### config.mk
export PLATFORM = asap7
export DESIGN_NAME = mem_access_stage
export DESIGN_NICKNAME = d
export VERILOG_FILES = /design/src/rtl/mem_access_stage.sv
export SDC_FILE = /design/constraint.sdc
export NUM_CORES = 1
export LEC_CHECK = 0
export BUFFER_PORTS_ARGS = -buffer_cell BUFx3_ASAP7_75t_R
export CAP_MARGIN = 0
export CORE_MARGIN = 1
export CORE_UTILIZATION = 47
export CORNER = BC
export DETAILED_ROUTE_END_ITERATION = 7
export GPL_TIMING_DRIVEN = 0
export PLACE_DENSITY_LB_ADDON = 0.12
export SYNTH_ARGS = -nofsm -noshare
export SYNTH_HDL_FRONTEND = slang
export SYNTH_SLANG_ARGS = --single-unit
### constraint.sdc
# times in ps, capacitances in fF
create_clock -name clk -period 360 [get_ports clk]
set_clock_uncertainty 15 [all_clocks]
set_input_delay 54 -clock clk [delete_from_list [all_inputs] [get_ports clk]]
set_output_delay 54 -clock clk [all_outputs]
set_load 1 [all_outputs]
### src/rtl/mem_access_stage.sv
// rtl/mem_access_stage.sv - MEM pipeline stage with req/ack data-memory access and stall FSM
//
// Purpose: takes EX/MEM values, performs load/store over a req/ack handshake,
// registers the MEM/WB values and stalls upstream stages while memory is busy.
// Ports:
//   clk, rst           clock, asynchronous active-low reset
//   rb_v_in            store data from EX/MEM
//   result_in          ALU result: byte address for ld/st, writeback value otherwise
//   hault_in           halt marker from EX/MEM
//   to_mem_sig_in      [8]rw_en [7]lh [6]memread [5]memw [4:0]rW
//   dm_req/we/addr/wdata/ack/rdata   data-memory handshake
//   stall              combinational freeze of PC, IF/ID, ID/EX, EX/MEM
//   wb_data/rw_en/rW/hault          MEM/WB register outputs
//   dm_err             sticky access-timeout flag
module mem_access_stage #(
    parameter int ADDR_W  = 10,
    parameter int TIMEOUT = 64
) (
    input  logic              clk,
    input  logic              rst,
    input  logic [31:0]       rb_v_in,
    input  logic [31:0]       result_in,
    input  logic              hault_in,
    input  logic [8:0]        to_mem_sig_in,
    output logic              dm_req,
    output logic              dm_we,
    output logic [ADDR_W-1:0] dm_addr,
    output logic [31:0]       dm_wdata,
    input  logic              dm_ack,
    input  logic [31:0]       dm_rdata,
    output logic              stall,
    output logic [31:0]       wb_data,
    output logic              wb_rw_en,
    output logic [4:0]        wb_rW,
    output logic              wb_hault,
    output logic              dm_err
);

    localparam int CNT_W = $clog2(TIMEOUT) + 1;

    typedef enum logic {S_IDLE, S_ACCESS} state_t;

    state_t       state_q, state_d;
    logic [CNT_W-1:0] cnt_q, cnt_d;
    logic [31:0]  wb_data_q, wb_data_d;
    logic         wb_rw_en_q, wb_rw_en_d;
    logic [4:0]   wb_rW_q, wb_rW_d;
    logic         wb_hault_q, wb_hault_d;
    logic         dm_err_q, dm_err_d;
    logic         halted_q, halted_d;

    logic        rw_en, lh, memread, memw;
    logic [4:0]  rW;
    logic        mem_op;
    logic        timeout_hit;
    logic [15:0] half;
    logic [31:0] mem_val;

    assign rw_en   = to_mem_sig_in[8];
    assign lh      = to_mem_sig_in[7];
    assign memread = to_mem_sig_in[6];
    assign memw    = to_mem_sig_in[5];
    assign rW      = to_mem_sig_in[4:0];

    assign mem_op = (memread | memw) & ~halted_q;

    // The counter already holds 1 on entry to ACCESS (the request cycle in
    // IDLE counts), so dm_req is high for exactly TIMEOUT cycles on a timeout.
    assign timeout_hit = (state_q == S_ACCESS) && (cnt_q == CNT_W'(TIMEOUT - 1));

    // Gated with rst so the request drops the instant reset asserts, even
    // while EX/MEM still presents a memory op.
    assign dm_req   = rst & (((state_q == S_IDLE) & mem_op) | (state_q == S_ACCESS));
    assign dm_we    = memw;
    assign dm_addr  = result_in[ADDR_W-1:0];
    assign dm_wdata = rb_v_in;

    // Released on the timeout cycle too, so the aborted op leaves EX/MEM on
    // the completion edge instead of being reissued.
    assign stall = dm_req & ~dm_ack & ~timeout_hit;

    // Loaded only into flops, so dm_rdata never reaches an output combinationally.
    assign half    = result_in[1] ? dm_rdata[31:16] : dm_rdata[15:0];
    assign mem_val = memw ? result_in : (lh ? {{16{half[15]}}, half} : dm_rdata);

    always_comb begin
        state_d    = state_q;
        cnt_d      = cnt_q;
        wb_data_d  = wb_data_q;
        wb_rw_en_d = wb_rw_en_q;
        wb_rW_d    = wb_rW_q;
        wb_hault_d = wb_hault_q;
        dm_err_d   = dm_err_q;
        halted_d   = halted_q;
        case (state_q)
            S_IDLE: begin
                if (!mem_op) begin
                    wb_data_d  = result_in;
                    wb_rw_en_d = rw_en & ~halted_q;
                    wb_rW_d    = rW;
                    wb_hault_d = hault_in;
                    halted_d   = halted_q | hault_in;
                end else if (dm_ack) begin
                    wb_data_d  = mem_val;
                    wb_rw_en_d = rw_en;
                    wb_rW_d    = rW;
                    wb_hault_d = hault_in;
                    halted_d   = halted_q | hault_in;
                end else begin
                    state_d    = S_ACCESS;
                    cnt_d      = CNT_W'(1);
                    wb_rw_en_d = 1'b0;
                    wb_hault_d = 1'b0;
                end
            end
            S_ACCESS: begin
                if (dm_ack || timeout_hit) begin
                    wb_data_d  = dm_ack ? mem_val : 32'h0;
                    wb_rw_en_d = rw_en;
                    wb_rW_d    = rW;
                    wb_hault_d = hault_in;
                    halted_d   = halted_q | hault_in;
                    dm_err_d   = dm_err_q | ~dm_ack;
                    state_d    = S_IDLE;
                    cnt_d      = '0;
                end else begin
                    cnt_d      = cnt_q + CNT_W'(1);
                    wb_rw_en_d = 1'b0;
                    wb_hault_d = 1'b0;
                end
            end
            default: begin
                state_d = S_IDLE;
                cnt_d   = '0;
            end
        endcase
    end

    always_ff @(posedge clk or negedge rst) begin
        if (!rst) begin
            state_q    <= S_IDLE;
            cnt_q      <= '0;
            wb_data_q  <= 32'h0;
            wb_rw_en_q <= 1'b0;
            wb_rW_q    <= 5'h0;
            wb_hault_q <= 1'b0;
            dm_err_q   <= 1'b0;
            halted_q   <= 1'b0;
        end else begin
            state_q    <= state_d;
            cnt_q      <= cnt_d;
            wb_data_q  <= wb_data_d;
            wb_rw_en_q <= wb_rw_en_d;
            wb_rW_q    <= wb_rW_d;
            wb_hault_q <= wb_hault_d;
            dm_err_q   <= dm_err_d;
            halted_q   <= halted_d;
        end
    end

    assign wb_data  = wb_data_q;
    assign wb_rw_en = wb_rw_en_q;
    assign wb_rW    = wb_rW_q;
    assign wb_hault = wb_hault_q;
    assign dm_err   = dm_err_q;

endmodule

Word level (Yosys, flattened, before mapping)

Cells that the tools add are included.

Register bits: 49
Output and inout port bits: 85
Input port bits: 109

Add/subtract/negate cells: 1
Reductions and logical operators: 5
Eq/ne operators: 5
Bitwise logic cells: 14
Multiplexer cells: 32

Operators with widths:

| cell                  | count |
|---|---|
| $mux W32              | 6 |
| $pmux W32 S2          | 1 |
| $mux W7               | 3 |
| $mux W16              | 1 |
| $mux W5               | 3 |
| $pmux W7 S2           | 1 |
| $mux W1               | 12 |
| $pmux W5 S2           | 1 |
| $pmux W1 S2           | 4 |
| $add A7 B1 Y7 const B | 1 |
| $eq A7 B6 Y1 const B  | 1 |
| $and A1 B1 Y1         | 6 |
| $reduce_and A2 Y1     | 3 |
| $ne A2 B2 Y1 const B  | 2 |
| $not A1 Y1            | 4 |
| $or A1 B1 Y1          | 4 |
| $ne A3 B3 Y1 const B  | 1 |
| $ne A2 B1 Y1 const B  | 1 |
| $logic_and A1 B1 Y1   | 1 |
| $logic_or A1 B1 Y1    | 1 |

Logic depth before layout (Yosys ltp)

Gate-level depths: netlist (run 1).

Depth in word-level cells: 7
Mapped depth: 9
Depth with buffers taken out: 6

Least setup slack after synthesis (run 1)

Ideal clock, no wire load.

Path type: reg2out
Start point: register cnt_q[0]
End point: output port stall
Setup slack: 78.0 ps
Arrival: 213.0 ps
Cell stages (with the launch flop): 9
Cell sequence: DFFASRHQNx1 -> BUFx4f -> OR4x1 -> OR4x1 -> OAI21x1 -> INVx2 -> BUFx6f -> BUFx6f -> AND2x2

Word-level cells in the longest chain between the ends: 4

Ends and longest elaborated chain:

| what                     | RTL line | RTL |
|---|---|---|
| start: declaration       | 44       | `logic [CNT_W-1:0] cnt_q, cnt_d;` |
| start signal: assignment | 151      | `cnt_q <= cnt_d;` |
| $eq A7 B6 Y1             | 69       | `assign timeout_hit = (state_q == S_ACCESS) && (cnt_q == CNT_W'(TIMEOUT - 1));` |
| $logic_and A1 B1 Y1      | 69       |  |
| $not A1 Y1               | 80       | `assign stall = dm_req & ~dm_ack & ~timeout_hit;` |
| $and A1 B1 Y1            | 80       |  |
| end: declaration         | 31       | `output logic stall,` |

No other way between the ends.

Worst setup path after layout (run 1)

Same ends and word-level chain as after synthesis.

==> impl_metrics.yaml, run 1 <==
status:
  run_status: "complete, no violations"
synth:
  synth_common_cells: "BUFx2_ASAP7_75t_R, DFFASRHQNx1_ASAP7_75t_R, INVx1_ASAP7_75t_R"
  yosys.area.top_type: "DFFASRHQNx1_ASAP7_75t_R"
  syn-cell-area_um2: 45.9
  ys_dominant_reg_cell: "DFFASRHQNx1_ASAP7_75t_R"
  ys_seq_area_share_pct: 40.5
  yosys_warn_count: 1
  synthTopCellsByArea: "DFFASRHQNx1_ASAP7_75t_R, BUFx2_ASAP7_75t_R, AO21x1_ASAP7_75t_R"
  netlist_instances: 353
  cell_with_the_most_instances_after_synthesis: "BUFx2_ASAP7_75t_R"
  ys_ff_latch: 49
  post_synth_num_cell_types: 23
  synth_top_area_share_pct: 40.5
  synthesis.area_per_instance_um2: 0.130
  async_set_reset_flop_share_out_of_synthesis_pct: 100
floorplanning:
  die_width_um: 11.9
  die_height_um: 11.9
  start_util_pct: 48.0
  placeableCoreArea_um2: 95.5
  placementRows: 36
  boundaryPins: 194
  die_area_um2: 141
clock_network:
  cts_inserted_buffers: 5
  cts.htree.levels: 2
  numClockSinks: 49
  number_of_buffers_between_clock_root_and_the_deepest_sink: 2
  cts_tree: "built"
  clk_pin_slew_ps: 33
  cts_root_buffer: "BUFx2_ASAP7_75t_R"
  insertion_delay_ps: 41
global_route:
  maximum_number_of_pins_on_one_net_before_global_route_repair: 52
  wire_length_of_the_first_global_routing_pass_um: 1860
  grt_pass1_vias: 4126
  grt_overflow: 0
  track_usage_pct: 10.2
critical_path:
  worstPathArrival_ps: 279
  timing_worst_setup_path_type: "reg2out"
  critPathTopFamily: "simple AND/OR/NAND/NOR gates"
  critPathMaxStageDelay_ps: 46
  critPathMaxFanout: 10
  crit_buf_inv: 5
  crit_path_cell_trace: "BUFx4f > OR4x2 > OR4x2 > OAI21x1 > INVx2 > BUFx6f > BUFx6f > AND2x2 > BUFx3"
  start_kind: "register"
  critPathRequiredTime_ps: 291
  setup.worst_path.end_class: "output port"
  critical_path_top_delay_cell: "DFFASRHQNx1_ASAP7_75t_R"
sta:
  fin_tns_setup_ps: 0
  fin_crit_sh_pct: 96.7
  rsz0062_at_grt: "no"
  setup_viol_count_final: 0
  layout_min_cycle_time_ps: 348
  timing_worst_slew_pin_value_ps: 119
  hold_viol_final: 0
  headroom_to_the_max_slew_limit_pct: 62.7
  max_clock_freq_ghz: 2.87
  slew_viols_final: 0
placement:
  numPlacedInstances: 632
  port-buffer-count: 159
  place_congestion: 0.542
  hpwlAfterDp_um: 999
pwr:
  peakVddDrop_mv: 2.46
  total_leakage_power_nw: 35.4
  p_per_area_mw_per_mm2: 6570
final_layout:
  n_fill_cell: 571
  layout.nets: 680
  layout.cells.non_filler: 644
  syn2layout_area_growth_pct: 42.3
  drive_gt1_share_pct: 48.3
  diodes: 0
drt:
  route.final.wire_length_um: 1190
  initialDrtViolationCount: 116
  total_vias_in_the_final_route: 4049
  vias_per_cell: 6.29
  drt.antenna.violating_nets: 0
  drt_pre_antenna_iters: 4
  dr_wl_cell_um: 1.85
  route.detailed.drc: 0
run:
  max_cap_viol_count: 0
hold_path:
  min_path_type: "in2reg"
## logic make-up after synthesis
kind of cell | count (synthesis) | share of synthesized area [%]
AOI/OAI and AO/OA | 129 | 31.2
DFF | 49 | 40.5
and+or+nand+nor | 60 | 11.8
other | 1 | 0.0953
buffers and inverters | 114 | 16.4
## layout by cell type (no fill, tap or decap)
| cell | Yosys | routed |
|---|---|---|
| AND2x2_ASAP7_75t_R | 10 | 10 |
| AND2x4_ASAP7_75t_R | 2 | 2 |
| AND3x1_ASAP7_75t_R | 17 | 17 |
| AO21x1_ASAP7_75t_R | 46 | 46 |
| AO21x2_ASAP7_75t_R | 2 | 2 |
| AO221x1_ASAP7_75t_R | 15 | 15 |
| AOI21x1_ASAP7_75t_R | 21 | 21 |
| AOI22x1_ASAP7_75t_R | 17 | 17 |
| BUFx12_ASAP7_75t_R | 0 | 2 |
| BUFx12f_ASAP7_75t_R | 2 | 2 |
| BUFx2_ASAP7_75t_R | 59 | 65 |
| BUFx3_ASAP7_75t_R | 0 | 162 |
| BUFx4f_ASAP7_75t_R | 1 | 1 |
| BUFx6f_ASAP7_75t_R | 3 | 3 |
| DFFASRHQNx1_ASAP7_75t_R | 49 | 49 |
| INVx1_ASAP7_75t_R | 48 | 48 |
| INVx2_ASAP7_75t_R | 1 | 1 |
| INVx4_ASAP7_75t_R | 0 | 1 |
| NAND2x1_ASAP7_75t_R | 22 | 22 |
| NOR2x1_ASAP7_75t_R | 1 | 1 |
| OA21x2_ASAP7_75t_R | 20 | 20 |
| OAI21x1_ASAP7_75t_R | 8 | 8 |
| OR2x2_ASAP7_75t_R | 3 | 3 |
| OR3x1_ASAP7_75t_R | 2 | 2 |
| OR4x1_ASAP7_75t_R | 3 | 1 |
| OR4x2_ASAP7_75t_R | 0 | 2 |
| TIEHIx1_ASAP7_75t_R | 1 | 49 |
## final timing paths
path | slack [ps] | end | startpoint | depth (start not counted)
max in group asynchronous | 290 | wb_data[29]$_DFFE_PN0P_ | rst | 1
min in group asynchronous | 10 | cnt_q[2]$_DFFE_PN0P_ | rst | 1
hold / removal | 5 | wb_rW[0]$_DFFE_PN0P_ | to_mem_sig_in[0] | 2
setup reg to reg | 98 | wb_data[31]$_DFFE_PN0P_ | cnt_q[0]$_DFFE_PN0P_ | 9
setup / recovery | 12 | stall | cnt_q[0]$_DFFE_PN0P_ | 9
hold reg to reg | 23 | wb_data[25]$_DFFE_PN0P_ | wb_data[25]$_DFFE_PN0P_ | 1
## power by group
part / internal, mW / total, mW / switching, mW
Clock: 0.0589 / 0.127 / 0.0681
Sequential: 0.167 / 0.173 / 0.00682
Combinational: 0.0753 / 0.128 / 0.0530
## per-stage QoR
| step | worst slack [ps] | util, % | total power [mW] | instance area (µm²) | hold slack [ps] |
|---|---|---|---|---|---|
| 2_1_floorplan | 78.0 | - | 0.241 | 48.0 | 20.9 |
| 3_3_place_gp | 49.0 | 67.0 | 0.305 | 64.0 | 22.3 |
| 3_5_place_dp | 48.6 | 67.0 | 0.307 | 64.0 | 22.7 |
| 4_1_cts | 2.75 | 68.0 | 0.431 | 65.0 | 0.618 |
| 5_1_grt | 3.37 | 68.3 | 0.442 | 65.3 | 1.65 |
| 6_report | 11.7 | 68.3 | 0.429 | 65.3 | 4.92 |
## area by class of cell
cell class	count	area, µm²	area share (%)
flip-flops and latches	49	18.6	28.5
clock buffers	7	0.831	1.27
inverters	49	2.16	3.31
tie cells	49	2.14	3.28
clock inverters	1	0.0875	0.134
plain buffers	65	5.38	8.24
repair buffers	163	14.2	21.8
multi-input cells	189	19.8	30.3
well taps	72	2.10	3.22
## timing repair
item	CTS	global route
resized for setup	0	2
setup buffers	1	2
hold endpoints to repair	0	1
pin swaps	1	2
setup endpoints to repair	1	1
hold buffers	0	1
## flip-flops by register name, summed over array words and instances (netlist names)
register / count
wb_data: 32
wb_rW: 5
cnt_q: 7
wb_hault: 1
state_q: 1
wb_rw_en: 1
halted_q: 1
dm_err: 1
## routing by layer
metal | vias to the layer above | global-route usage (%) | wire, µm
M4 | 138 | 5.12 | 161
M5 | 0 | 5.72 | 132
M6 | 0 | 0 | 0
M1 | 1531 | - | -
M2 | 2046 | 20.2 | 377
M7 | - | 0 | 0
M3 | 334 | 19.6 | 521
Note: power is estimated with default switching activity, not from simulation.
==> inputs of run 2 (changes only) <==
--- a/config.mk
+++ b/config.mk
@@ -6,10 +6,11 @@
 export NUM_CORES = 1
 export LEC_CHECK = 0
 export BUFFER_PORTS_ARGS = -buffer_cell BUFx3_ASAP7_75t_R
-export CAP_MARGIN = 0
+export CAP_MARGIN = 30
 export CORE_MARGIN = 1
-export CORE_UTILIZATION = 47
+export CORE_UTILIZATION = 48
 export CORNER = BC
+export CTS_BUF_LIST = BUFx4_ASAP7_75t_R
 export DETAILED_ROUTE_END_ITERATION = 7
 export GPL_TIMING_DRIVEN = 0
 export PLACE_DENSITY_LB_ADDON = 0.12
==> impl_metrics.yaml, run 2 (same netlist as run 1, synthesis figures left out) <==
sta:
  fin_tns_setup_ps: 0
  slew_viols_final: 0
  layout_min_cycle_time_ps: 352
  final.setup.worst_slack_ps: 7.66
  rsz0062_at_grt: "no"
  fin_crit_sh_pct: 97.9
  headroom_to_the_max_slew_limit_pct: 63.2
  timing_worst_slew_pin_value_ps: 118
  setup_viol_count_final: 0
  max_clock_freq_ghz: 2.84
  hold_viol_final: 0
clock_network:
  cts.htree.levels: 2
  cts_inserted_buffers: 5
  insertion_delay_ps: 43
  cts_tree: "built"
  number_of_buffers_between_clock_root_and_the_deepest_sink: 2
  numClockSinks: 49
  clk_pin_slew_ps: 20
  cts_root_buffer: "BUFx4_ASAP7_75t_R"
floorplanning:
  die_height_um: 11.8
  die_area_um2: 139
  placeableCoreArea_um2: 91.9
  start_util_pct: 50.0
  boundaryPins: 194
  placementRows: 35
  die_width_um: 11.8
final_layout:
  drive_gt1_share_pct: 48.0
  n_fill_cell: 575
  layout.nets: 677
  area_of_the_multi_input_gates_um2: 19.8
  diodes: 0
  final_design_area_no_fill_um2: 64.8
  seqCellArea_um2: 18.6
  layout.cells.non_filler: 639
  top_library_cells_by_usage_in_the_layout_fill_and_taps_aside: "BUFx3_ASAP7_75t_R, BUFx2_ASAP7_75t_R, DFFASRHQNx1_ASAP7_75t_R, TIEHIx1_ASAP7_75t_R, INVx1_ASAP7_75t_R"
  largest_register_ffs: 32
  syn2layout_area_growth_pct: 41.2
  layout.cells.most_common: "BUFx3_ASAP7_75t_R"
critical_path:
  timing_worst_setup_path_type: "reg2out"
  critPathMaxStageDelay_ps: 44
  worst-r2r-setup-slack_ps: 96
  start_kind: "register"
  critPathRequiredTime_ps: 291
  setup.worst_path.end_class: "output port"
  critPathTopFamily: "simple AND/OR/NAND/NOR gates"
  worstPathArrival_ps: 283
  crit_path_cell_trace: "BUFx4f > OR4x2 > OR4x2 > OAI21x1 > INVx2 > BUFx6f > BUFx6f > AND2x2 > BUFx3"
  critPathMaxFanout: 10
  crit_buf_inv: 5
  critical_path_top_delay_cell: "DFFASRHQNx1_ASAP7_75t_R"
placement:
  numPlacedInstances: 630
  place_congestion: 0.546
  hpwlAfterDp_um: 1010
  place_worst_setup_slack_ps: 48.5
  post_dp_cell_area_um2: 63.9
  port-buffer-count: 159
status:
  run_status: "complete, no violations"
pwr:
  total_leakage_power_nw: 34.8
  peakVddDrop_mv: 2.25
  totalPowerFinal_uw: 410
  p_per_area_mw_per_mm2: 6330
drt:
  drt_pre_antenna_iters: 4
  total_vias_in_the_final_route: 4027
  dr_wl_cell_um: 1.85
  route.final.wire_length_um: 1180
  vias_per_cell: 6.30
  initialDrtViolationCount: 98
  wl_m2_um: 362
  route.detailed.drc: 0
  drt.antenna.violating_nets: 0
  wl_m3_um: 526
  detailroute.wirelength.m4_um: 162
global_route:
  grt_overflow: 0
  grt_pass1_vias: 4025
  maximum_number_of_pins_on_one_net_before_global_route_repair: 52
  wire_length_of_the_first_global_routing_pass_um: 1830
  track_usage_pct: 10.3
hold_path:
  min_path_type: "in2reg"
run:
  max_cap_viol_count: 0
## run 2: cell types whose count changed in the layout (fill, tap and decap cells not counted), sizes merged
| cell | previous run | this run |
|---|---|---|
| BUF | 235 | 231 |
| INV | 50 | 51 |
## run 2: worst paths after layout
check / start / to / depth (start not counted)
setup / recovery: cnt_q[0]$_DFFE_PN0P_ / stall / 9
max in group asynchronous: rst / wb_data[27]$_DFFE_PN0P_ / 1
hold reg to reg: dm_err$_DFFE_PN0P_ / dm_err$_DFFE_PN0P_ / 1
min in group asynchronous: rst / cnt_q[6]$_DFFE_PN0P_ / 1
hold / removal: to_mem_sig_in[8] / wb_rw_en$_DFF_PN0_ / 2
setup reg to reg: cnt_q[0]$_DFFE_PN0P_ / wb_data[21]$_DFFE_PN0P_ / 9
## run 2: metrics by stage
| step | hold WS, ps | util, % |
|---|---|---|
| 2_1_floorplan | 20.9 | - |
| 3_3_place_gp | 22.1 | 69.6 |
| 3_5_place_dp | 22.1 | 69.6 |
| 4_1_cts | 1.16 | 70.5 |
| 5_1_grt | 0.0281 | 70.5 |
| 6_report | 1.07 | 70.5 |
## run 2: final cells by class
cell class                 instances  share of cell area (%)
clock inverter                     2                   0.203
inverter                          49                    3.33
tie                               49                    3.31
tap                               70                    3.15
multi-input combinational        189                    30.5
buffer                            65                    8.30
sequential                        49                    28.7
timing repair buffer             160                    21.6
clock buffer                       6                   0.945
## run 2: routing by layer
layer / part of all wire, % / vias up / global-route usage (%)
M1: - / 1525 / -
M2: 31 / 2066 / 20.2
M3: 44 / 320 / 19.7
M4: 14 / 116 / 5.14
M5: 11 / 0 / 5.84
M6: 0 / 0 / 0
M7: 0 / - / 0
## run 2: report_power, final
group	total, mW	switching, mW	internal, mW
Sequential	0.174	0.00689	0.167
Clock	0.109	0.0663	0.0425
Combinational	0.128	0.0530	0.0752
Total	0.410	0.126	0.284
## run 2: timing repair
item,in CTS,in global routing
resized for setup,0,2
hold buffers,0,0
setup buffers,1,0
pin swaps,1,0
endpoints found under the setup margin,1,1
==> inputs of run 3 (changes only) <==
--- a/config.mk
+++ b/config.mk
@@ -8,7 +8,7 @@
 export BUFFER_PORTS_ARGS = -buffer_cell BUFx3_ASAP7_75t_R
 export CAP_MARGIN = 30
 export CORE_MARGIN = 1
-export CORE_UTILIZATION = 48
+export CORE_UTILIZATION = 45
 export CORNER = BC
 export CTS_BUF_LIST = BUFx4_ASAP7_75t_R
 export DETAILED_ROUTE_END_ITERATION = 7
==> impl_metrics.yaml, run 3 (same netlist as run 1, synthesis figures left out) <==
sta:
  rsz0062_at_grt: "no"
  layout_min_cycle_time_ps: 351
  max_clock_freq_ghz: 2.85
  fin_tns_setup_ps: 0
  slew_viols_final: 0
  fin_crit_sh_pct: 97.4
  setup_viol_count_final: 0
  timing_worst_slew_pin_value_ps: 117
  hold_viol_final: 0
  headroom_to_the_max_slew_limit_pct: 63.3
floorplanning:
  die_area_um2: 146
  die_height_um: 12.1
  placementRows: 37
  placeableCoreArea_um2: 100
  boundaryPins: 194
  die_width_um: 12.1
  start_util_pct: 45.7
placement:
  hpwlAfterDp_um: 1010
  place_congestion: 0.523
  port-buffer-count: 159
  post_dp_cell_area_um2: 64.0
critical_path:
  critPathMaxStageDelay_ps: 43
  worst-r2r-setup-slack_ps: 95
  timing_worst_setup_path_type: "reg2out"
  setup.worst_path.end_class: "output port"
  crit_path_cell_trace: "BUFx4f > OR4x2 > OR4x2 > OAI21x1 > INVx2 > BUFx6f > BUFx6f > AND2x2 > BUFx3"
  worstPathArrival_ps: 282
  critical_path_top_delay_cell: "DFFASRHQNx1_ASAP7_75t_R"
  critPathRequiredTime_ps: 291
  critPathMaxFanout: 10
  crit_buf_inv: 5
  critPathTopFamily: "simple AND/OR/NAND/NOR gates"
  start_kind: "register"
pwr:
  p_per_area_mw_per_mm2: 6290
  total_leakage_power_nw: 34.8
  totalPowerFinal_uw: 409
  peakVddDrop_mv: 2.23
clock_network:
  cts_root_buffer: "BUFx4_ASAP7_75t_R"
  cts.htree.levels: 2
  cts_tree: "built"
  insertion_delay_ps: 44
  clk_pin_slew_ps: 21
  number_of_buffers_between_clock_root_and_the_deepest_sink: 2
  cts_inserted_buffers: 5
  numClockSinks: 49
global_route:
  grt_pass1_vias: 4028
  grt_overflow: 0
  maximum_number_of_pins_on_one_net_before_global_route_repair: 52
  track_usage_pct: 10.1
  wire_length_of_the_first_global_routing_pass_um: 1920
hold_path:
  min_path_type: "in2reg"
drt:
  dr_wl_cell_um: 1.87
  vias_per_cell: 6.19
  drt_pre_antenna_iters: 3
  initialDrtViolationCount: 122
  route.detailed.drc: 0
  drt.antenna.violating_nets: 0
  route.final.wire_length_um: 1210
  total_vias_in_the_final_route: 3987
run:
  max_cap_viol_count: 0
final_layout:
  diodes: 0
  final_design_area_no_fill_um2: 65.0
  layout.nets: 678
  n_fill_cell: 613
  syn2layout_area_growth_pct: 41.6
  drive_gt1_share_pct: 48.1
  largest_register_ffs: 32
  top_library_cells_by_usage_in_the_layout_fill_and_taps_aside: "BUFx3_ASAP7_75t_R, BUFx2_ASAP7_75t_R, DFFASRHQNx1_ASAP7_75t_R, TIEHIx1_ASAP7_75t_R, INVx1_ASAP7_75t_R"
  layout.cells.most_common: "BUFx3_ASAP7_75t_R"
status:
  run_status: "complete, no violations"
[run 3: changes by cell type in the layout (fill, tap and decap cells not counted), sizes merged]
| cell | previous run | this run |
|---|---|---|
| INV | 51 | 52 |
[run 3: layout make-up]
cell class	instances	area [µm²]	share of cell area [%]
plain buffers	65	5.38	8.28
clock buffers	5	0.510	0.786
clock inverters	3	0.204	0.314
inverters	49	2.16	3.32
multi-input cells	189	19.8	30.4
flip-flops and latches	49	18.6	28.6
well taps	74	2.16	3.32
tie cells	49	2.14	3.30
repair buffers	161	14.1	21.7
[run 3: worst paths after layout]
check                                          start                       to  cells past startpoint
worst max-delay path            cnt_q[0]$_DFFE_PN0P_                    stall                      9
worst min-delay path                to_mem_sig_in[1]     wb_rW[1]$_DFFE_PN0P_                      2
worst max register to register  cnt_q[0]$_DFFE_PN0P_  wb_data[31]$_DFFE_PN0P_                      9
worst min register to register    dm_err$_DFFE_PN0P_       dm_err$_DFFE_PN0P_                      1
max in group asynchronous                        rst  wb_data[19]$_DFFE_PN0P_                      1
min in group asynchronous                        rst     wb_rW[0]$_DFFE_PN0P_                      1
[run 3: through the flow]
step | util [%] | cells | hold WS, ps | setup WS (ps)
final | 64.7 | 644 | 4.51 | 9.39
after global routing | 64.7 | 644 | 2.29 | 0.512
after CTS | 64.6 | 643 | 0.0171 | 4.23
after detailed placement | 63.8 | 634 | 22.5 | 49.4
after global placement | 63.8 | 634 | 22.1 | 48.6
after floorplan | - | 401 | 20.9 | 78.0
[run 3: report_power, final]
group,internal (mW),leakage [nW],total [mW],switching [mW]
Clock,0.0372,0.511,0.107,0.0698
Sequential,0.167,5.72,0.173,0.00674
Combinational,0.0753,28.6,0.128,0.0529
[run 3: what timing repair did]
item | 4_1_cts | 5_1_grt
hold endpoints to repair | 0 | 1
hold buffers | 0 | 1
pin swaps | 1 | 1
gates resized for setup | 0 | 2
setup buffers | 1 | 0
endpoints found under the setup margin | 1 | 1
gates cloned | 0 | 0
[run 3: metal layers]
layer | track usage (%) | up-vias | routed length, µm
M6 | 0 | 0 | 0
M2 | 21.1 | 2034 | 421
M3 | 19.5 | 306 | 558
M4 | 4.13 | 120 | 121
M5 | 4.84 | 0 | 103
M7 | 0 | - | 0
M1 | - | 1527 | -
